`src/rtl/global_bus_arbiter.sv`:
```
// rtl/global_bus_arbiter.sv - round-robin global bus gate arbiter with bounded hold and dead cycle
// Define GBUS_ARB_FIXED_PRIO_EN for fixed priority pc > mdr > adder > alu instead of round-robin.
module global_bus_arbiter #(
    parameter int MAX_HOLD = 4,
    parameter int CNT_W    = 4
) (
    input  logic       clk,
    input  logic       reset_n,
    input  logic [3:0] req,
    output logic       g_pc,
    output logic       g_mdr,
    output logic       g_adder,
    output logic       g_alu,
    output logic [1:0] grant_id,
    output logic       busy,
    output logic       preempt
);

    typedef enum logic [1:0] {
        IDLE  = 2'd0,
        GRANT = 2'd1,
        GAP   = 2'd2
    } state_t;

    state_t           state;
    logic [CNT_W-1:0] hold_cnt;
    logic [3:0]       gate;
    logic             win_any;
    logic [1:0]       win_id;

`ifdef GBUS_ARB_FIXED_PRIO_EN
    always_comb begin
        win_id = 2'd0;
        for (int i = 3; i >= 0; i--) begin
            if (req[i]) win_id = 2'(i);
        end
    end
`else
    logic [1:0] rr_ptr;
    logic [1:0] idx;

    // Scan offsets from farthest to nearest so the first set bit after rr_ptr wins.
    always_comb begin
        win_id = 2'd0;
        idx    = 2'd0;
        for (int i = 4; i >= 1; i--) begin
            idx = rr_ptr + 2'(i);
            if (req[idx]) win_id = idx;
        end
    end
`endif

    assign win_any = |req;

    always_ff @(posedge clk or negedge reset_n) begin
        if (!reset_n) begin
            state    <= IDLE;
            gate     <= 4'b0000;
            grant_id <= 2'd0;
            busy     <= 1'b0;
            preempt  <= 1'b0;
            hold_cnt <= '0;
`ifndef GBUS_ARB_FIXED_PRIO_EN
            rr_ptr   <= 2'd3;
`endif
        end else begin
            preempt <= 1'b0;
            case (state)
                GRANT: begin
                    if (!req[grant_id]) begin
                        state <= GAP;
                        gate  <= 4'b0000;
                        busy  <= 1'b0;
                    end else if (hold_cnt == CNT_W'(MAX_HOLD)) begin
                        state   <= GAP;
                        gate    <= 4'b0000;
                        busy    <= 1'b0;
                        preempt <= 1'b1;
                    end else begin
                        hold_cnt <= hold_cnt + 1'b1;
                    end
                end
                default: begin
                    // IDLE and the single GAP cycle both arbitrate the same way.
                    if (win_any) begin
                        state    <= GRANT;
                        gate     <= 4'b0001 << win_id;
                        grant_id <= win_id;
                        busy     <= 1'b1;
                        hold_cnt <= CNT_W'(1);
`ifndef GBUS_ARB_FIXED_PRIO_EN
                        rr_ptr   <= win_id;
`endif
                    end else begin
                        state <= IDLE;
                        gate  <= 4'b0000;
                        busy  <= 1'b0;
                    end
                end
            endcase
        end
    end

    assign g_pc    = gate[0];
    assign g_mdr   = gate[1];
    assign g_adder = gate[2];
    assign g_alu   = gate[3];

endmodule
```
`config.mk`:
```
export PLATFORM = asap7
export DESIGN_NAME = global_bus_arbiter
export DESIGN_NICKNAME = d
export VERILOG_FILES = /design/src/rtl/global_bus_arbiter.sv
export SDC_FILE = /design/constraint.sdc
export NUM_CORES = 1
export LEC_CHECK = 0
export ABC_CLOCK_PERIOD_IN_PS = 218
export BUFFER_PORTS_ARGS = -buffer_cell BUFx3_ASAP7_75t_R
export CORE_MARGIN = 0.75
export CORE_UTILIZATION = 55
export CORNER = BC
export CTS_CLUSTER_DIAMETER = 25
export DETAILED_ROUTE_END_ITERATION = 12
export PLACE_DENSITY = 0.84
export SYNTH_ARGS = -nofsm -noshare
export SYNTH_HDL_FRONTEND = slang
export SYNTH_SLANG_ARGS = --single-unit
export TNS_END_PERCENT = 50
```
`constraint.sdc`:
```
# times in ps, capacitances in fF
create_clock -name clk -period 218 [get_ports clk]
set_input_delay 10.9 -clock clk [delete_from_list [all_inputs] [get_ports clk]]
set_output_delay 10.9 -clock clk [all_outputs]
set_load 5 [all_outputs]
```
==> impl_metrics.csv, run 1 <==
group,metric,value,unit
status,status,"finished, final reports clean",
placed_design,placed_cells,148,
timing,period_share,89.3,%
synthesis,synth-seq-area-share,46.6,%
cells_and_area,syn_to_final_growth,24.3,%
timing,tightest_slew,64.9,ps
synthesis,yosysWarnings,1,
grt,grt_pass1_vias,841,
placed_design,io_buffers,13,
setup_path,worstSetupPathType,"flop to flop",
timing,fin_crit,195,ps
synthesis,avgSynthCellArea,0.137,µm²
run,cap_violations,0,
die,ioPinCount,14,
timing,finalSetupTns,0,ps
power_and_ir_drop,power.leakage,6.81,nW
clock_tree,cts_max_level,1,
hold_path,hp-class,"primary input to async pin",
placed_design,place_congestion,0.479,
die,die_h,6.21,µm
die,coreArea,21.6,µm²
grt,grt_max_degree,16,
setup_path,cp-end-kind,"flop",
route,finalWirelength,193,µm
route,drc_errors,0,
synthesis,synth_comb_area_leader,"compound AO/OA/AOI/OAI gates",
setup_path,start_kind,"flop",
timing,layout_setup_ws,23.3,ps
route,m2_length,66,µm
grt,grtUsageTotal,7.69,%
timing,clock_skew,2.39,ps
timing,relSlewSlack,79.7,%
cells_and_area,nets,127,
power_and_ir_drop,peakVddDrop,0.0118,V
die,die_x,6.21,µm
synthesis,synth_cell_types,28,
cells_and_area,multiInputGateArea,5.37,µm²
synthesis,synth_cells,89,
power_and_ir_drop,powerDensity,36600,nW/µm²
timing,drv_slew,0,
cells_and_area,instances_no_fill,154,
setup_path,crit_fanout,6,
clock_tree,clk-insertion-delay-late,32,ps
setup_path,crit_required,236,ps
cells_and_area,num-fill-cells,115,
route,viasPerCell,5.61,
clock_tree,clockBufferDepth,2,
timing,max_freq,5.14,GHz
clock_tree,clock_sinks,15,
timing,hold_violations,0,
route,wl_m4,23,µm
clock_tree,cts_made_buffers,3,
route,dr_total_vias,864,
die,num_rows,17,
timing,rsz0062_at_grt,"false",
synthesis,synth_compound_area_share,22.9,%
placed_design,dp_hpwl,156,µm
route,top_layer,"M5",
route,drt-pass1-iter-count,2,
clock_tree,tritoncts,"built",
route,ant_nets,0,
route,drtIter0Drc,16,
route,wl_per_cell,1.25,µm
die,start_util,56.6,%
timing,setup_viol,0,
clock_tree,path_clk_slew,19,ps
clock_tree,postCtsResizedCells,0,
grt,grt_pass1_wl,349,µm
cells_and_area,regArea,5.69,µm²
route,routed-wl-m3,94,µm
cells_and_area,drive_above_1_share,29.2,%
synthesis,synthAdderAreaFrac,0,%
synthesis,synth-xor-area-share,0,%
die,dieArea,38.6,µm²
clock_tree,cts-root-buf,"BUFx2",
synthesis,synth_area,12.2,µm²
grt,grt.overflow.total,0,
synthesis,ys_ff_latch,15,
setup_path,crit_arrival,213,ps
cells_and_area,n_antenna_cell,0,
synthesis,synth_simple_gate_area_share,21.0,%
placed_design,dpl_worst_slack,28.1,ps
==> stage by stage <==
step / cell area (µm²) / total power, mW / hold slack (ps) / util [%]
3_5_place_dp: 14.7 / 0.500 / 15.0 / 68.3
5_1_grt: 15.2 / 0.581 / 2.90 / 70.3
6_report: 15.2 / 0.556 / 3.05 / 70.3
4_1_cts: 15.2 / 0.556 / 3.62 / 70.3
2_1_floorplan: 12.8 / 0.454 / -14.9 / -
3_3_place_gp: 14.7 / 0.497 / 15.0 / 68.3
==> state kept, by name, indices dropped and copies added (netlist names) <==
name and count:
gate 4, hold_cnt 4, grant_id 2, rr_ptr 2, state 2, preempt 1
==> per-layer routing <==
metal  vias up  global-route usage, %
M7           -                      0
M6           0                      0
M5           0                   3.19
M4          11                   2.36
M3          50                   14.9
M2         457                   17.3
M1         346                      -
==> critical path, cell delays in order, from the launching register on <==
cell and delay [ps]:
DFFASRHQNx1 60, NAND2x1 8, OA211x2 28, OR4x2 40
OR5x1 37, OAI21x1 7
==> synthesized netlist by cell type <==
cell type / instances / area (µm²)
AO32x1: 4 / 0.467
AO22x1: 2 / 0.262
OR2x2: 2 / 0.175
DFFASRHQNx1: 15 / 5.69
OA211x2: 3 / 0.350
AND3x1: 2 / 0.175
OR3x1: 3 / 0.262
BUFx6f: 1 / 0.146
AND2x2: 5 / 0.437
NAND2x1: 7 / 0.612
OR3x4: 1 / 0.131
OAI22x1: 1 / 0.146
AND4x1: 1 / 0.102
AO21x1: 3 / 0.262
AO22x2: 1 / 0.146
TIEHIx1: 1 / 0.0437
OAI21x1: 4 / 0.467
BUFx2: 1 / 0.0729
OR4x1: 1 / 0.102
AOI22x1: 1 / 0.146
INVx1: 19 / 0.831
OR5x1: 1 / 0.117
OA21x2: 2 / 0.204
AOI21x1: 3 / 0.350
NOR2x1: 2 / 0.175
NOR3x1: 1 / 0.160
OR4x2: 1 / 0.117
INVx2: 1 / 0.0583
==> placed cells by master (no fill, tap or decap) <==
master	count
BUFx3	13
INVx2	1
AND3x1	2
OR3x4	1
OR2x2	2
AO21x1	3
BUFx2	6
AO32x1	4
OAI21x1	4
NOR3x1	1
OR4x2	1
AO22x1	2
AND2x2	5
OA21x2	2
NOR2x1	2
OR5x1	1
OA211x2	3
OR4x1	1
AO22x2	1
OR3x1	3
OAI22x1	1
AOI21x1	3
NAND2x1	7
TIEHIx1	15
AND4x1	1
INVx1	19
DFFASRHQNx1	15
AOI22x1	1
==> report_power, final <==
| part | leakage, nW | internal (mW) | switching (mW) |
|---|---|---|---|
| logic | 4.97 | 0.139 | 0.177 |
| clock network | 0.174 | 0.0245 | 0.0325 |
| registers | 1.67 | 0.142 | 0.0404 |
==> timing repair <==
action,4_1_cts,5_1_grt
hold buffers,2,0
setup buffers,0,0
hold endpoints to repair,15,0
==> kinds of logic after synthesis <==
group | count (synthesis)
compound gates | 24
buf+inv | 22
flops | 15
other cells | 1
simple gates | 27
==> layout make-up <==
cell class,count,share of cell area (%)
clock buffer,4,1.92
multi-input combinational,51,35.4
timing repair buffer,15,8.46
sequential,15,37.5
tap,34,6.54
inverter,20,5.87
tie,15,4.33
==> final timing paths <==
kind                             start           to  slack (ps)  cells past startpoint
max in group asynchronous      reset_n    rr_ptr[1]         185                      3
setup / recovery           grant_id[0]  hold_cnt[2]          23                      5
hold / removal                 reset_n  hold_cnt[0]           3                      3
setup reg to reg           grant_id[0]  hold_cnt[2]          23                      5
hold reg to reg                gate[3]      gate[3]          39                      1
min in group clk                req[3]      gate[3]          16                      4
(Power assumes the default switching activity.)
==> inputs of run 2 (changes only) <==
ABC_AREA = 1   (was unset)
PLACE_DENSITY = 0.82   (was 0.84)
==> impl_metrics.csv, run 2 <==
group,metric,value,unit
setup_path,cp-end-kind,"flop",
synthesis,synth-seq-area-share,36.8,%
clock_tree,cts_made_buffers,3,
run,cap_violations,0,
timing,tightest_slew,51.2,ps
timing,relSlewSlack,84.0,%
setup_path,rr_startpoint,"rr_ptr[0]",
cells_and_area,final_common_cell,"INVx1",
timing,clock_skew,2.16,ps
die,die_h,6.80,µm
placed_design,io_buffers,13,
route,drtIter0Drc,11,
die,dieArea,46.2,µm²
die,coreArea,27.1,µm²
clock_tree,path_clk_slew,20,ps
route,ant_nets,0,
cells_and_area,final_cell_mix,"INVx1, OAI21x1, DFFASRHQNx1, TIEHIx1, BUFx3",
grt,grt_max_degree,16,
power_and_ir_drop,power.leakage,9.30,nW
setup_path,rrSetupSlack,16,ps
cells_and_area,instances_no_fill,191,
synthesis,synth_cells,120,
synthesis,synth_compound_area_share,22.5,%
die,ioPinCount,14,
route,viasPerCell,5.52,
timing,max_freq,4.94,GHz
placed_design,place_congestion,0.511,
route,wl_per_cell,1.26,µm
synthesis,synthAdderAreaFrac,0,%
cells_and_area,n_antenna_cell,0,
die,num_rows,19,
status,status,"finished, final reports clean",
timing,drv_slew,0,
synthesis,yosys-top-cells-area,"DFFASRHQNx1, OAI21x1, NOR2x1",
grt,grt.overflow.total,0,
setup_path,crit_required,237,ps
power_and_ir_drop,powerDensity,47600,nW/µm²
timing,rsz0062_at_grt,"false",
synthesis,synth_top_area_share,36.8,%
synthesis,synth_top_area_cell,"DFFASRHQNx1",
cells_and_area,multiInputGateArea,8.19,µm²
cells_and_area,nets,160,
setup_path,worstSetupPathType,"flop to flop",
grt,grt_pass1_wl,424,µm
synthesis,synth_ff_type,"DFFASRHQNx1",
clock_tree,cts_max_level,1,
cells_and_area,regArea,5.69,µm²
route,finalWirelength,240,µm
hold_path,hp-class,"primary input to async pin",
clock_tree,clock_sinks,15,
synthesis,synthMostInstantiatedCell,"INVx1",
route,dr_total_vias,1054,
timing,hold_violations,0,
clock_tree,clk-insertion-delay-late,32,ps
cells_and_area,drive_above_1_share,27.5,%
clock_tree,clockBufferDepth,2,
setup_path,crit_fanout,9,
setup_path,crit_start,"rr_ptr[0]",
synthesis,ys_ff_latch,15,
timing,setup_viol,0,
grt,grt_pass1_vias,1033,
route,drt-pass1-iter-count,2,
clock_tree,cts-root-buf,"BUFx2",
power_and_ir_drop,peakVddDrop,0.0187,V
clock_tree,tritoncts,"built",
synthesis,yosysWarnings,1,
clock_tree,postCtsResizedCells,0,
grt,grtUsageTotal,7.48,%
die,start_util,56.9,%
cells_and_area,top_regs,"gate x4, hold_cnt x4",
setup_path,regToRegEndpoint,"gate[3]",
setup_path,worstSetupEndpoint,"gate[3]",
clock_tree,postCtsSetupBuffers,0,
placed_design,dp_hpwl,194,µm
synthesis,avgSynthCellArea,0.129,µm²
synthesis,synth_comb_area_leader,"simple AND/OR/NAND/NOR gates",
clock_tree,postCtsHoldBufs,2,
synthesis,synth_simple_gate_area_share,29.5,%
synthesis,synth_cell_types,21,
setup_path,reg2reg_depth,9,
synthesis,synth_area,15.4,µm²
synthesis,synth-xor-area-share,1.13,%
cells_and_area,syn_to_final_growth,21.2,%
die,die_x,6.80,µm
timing,period_share,92.8,%
synthesis,synth_commonest_cells,"INVx1, OAI21x1, DFFASRHQNx1",
placed_design,placed_cells,185,
synthesis,ys_async_sr_fraction,100,%
cells_and_area,num-fill-cells,148,
timing,fin_crit,202,ps
setup_path,start_kind,"flop",
route,drc_errors,0,
timing,finalSetupTns,0,ps
setup_path,crit_arrival,221,ps
[run 2: changes by cell type in the layout (fill, tap and decap cells not counted), sizes merged, moves of 2 or more]
cell   delta
OAI21    +13
OR3       -4
AOI21     +2
OA211     -3
NOR2     +14
INV       +5
AO32      -4
NAND2    +11
AO22      -3
AO21      +5
[run 2: worst max-delay path, cell delays in order, from the launching register on]
cell         delay [ps]
DFFASRHQNx1          41
BUFx3                26
XNOR2x1              27
INVx3                13
NOR2x2               12
NOR2x2               12
OAI21x1              14
NOR2x1               10
OAI21x1              17
OAI21x1              12
[run 2: area by class of cell]
| type | instances | area share, % |
|---|---|---|
| Tie cell | 15 | 3.50 |
| Sequential cell | 15 | 30.4 |
| Clock buffer | 4 | 2.41 |
| Multi-Input combinational cell | 78 | 43.8 |
| Tap cell | 38 | 5.92 |
| Inverter | 25 | 6.70 |
| Timing Repair Buffer | 16 | 7.32 |
[run 2: worst min path at each step]
stage                             end  startpoint  slack, ps  cells after the start
after floorplan             rr_ptr[0]     reset_n        -15                      0
after CTS                 hold_cnt[0]     reset_n          3                      3
after detailed placement  hold_cnt[0]     reset_n         15                      1
after global routing      hold_cnt[0]     reset_n          3                      3
final                     hold_cnt[0]     reset_n          4                      3
after global placement       state[1]     reset_n         15                      1
[run 2: power by group]
part	total, mW	leakage (nW)	internal, mW	switching, mW
Combinational	0.626	7.28	0.225	0.401
Sequential	0.182	1.66	0.150	0.0319
Clock	0.0839	0.359	0.0494	0.0345
[run 2: through the flow]
stage / util, % / cell area [µm²] / setup WS, ps / total power [mW] / hold WS, ps
floorplan: - / 16.1 / 29.8 / 0.750 / -14.9
global placement: 66.8 / 18.1 / 24.4 / 0.801 / 15.1
detailed placement: 66.8 / 18.1 / 19.9 / 0.812 / 15.1
CTS: 69.0 / 18.7 / 17.4 / 0.896 / 3.46
global route: 69.0 / 18.7 / 10.2 / 0.928 / 3.13
finish: 69.0 / 18.7 / 15.7 / 0.892 / 3.58
[run 2: routing by layer]
metal	global-route usage [%]	wire (µm)
M7	0	0
M6	0	0
M5	2.09	3
M4	2.31	19
M3	15.5	124
M2	16.6	92
[run 2: cell families (layout without fill, tap and decap cells)]
kind of cell           Yosys count  in the layout
AO/OA/AOI/OAI                   32             32
XOR/XNOR                         1              1
buffers and inverters           26             45
flip-flops                      15             15
other                            1             15
AND/OR/NAND/NOR                 45             45
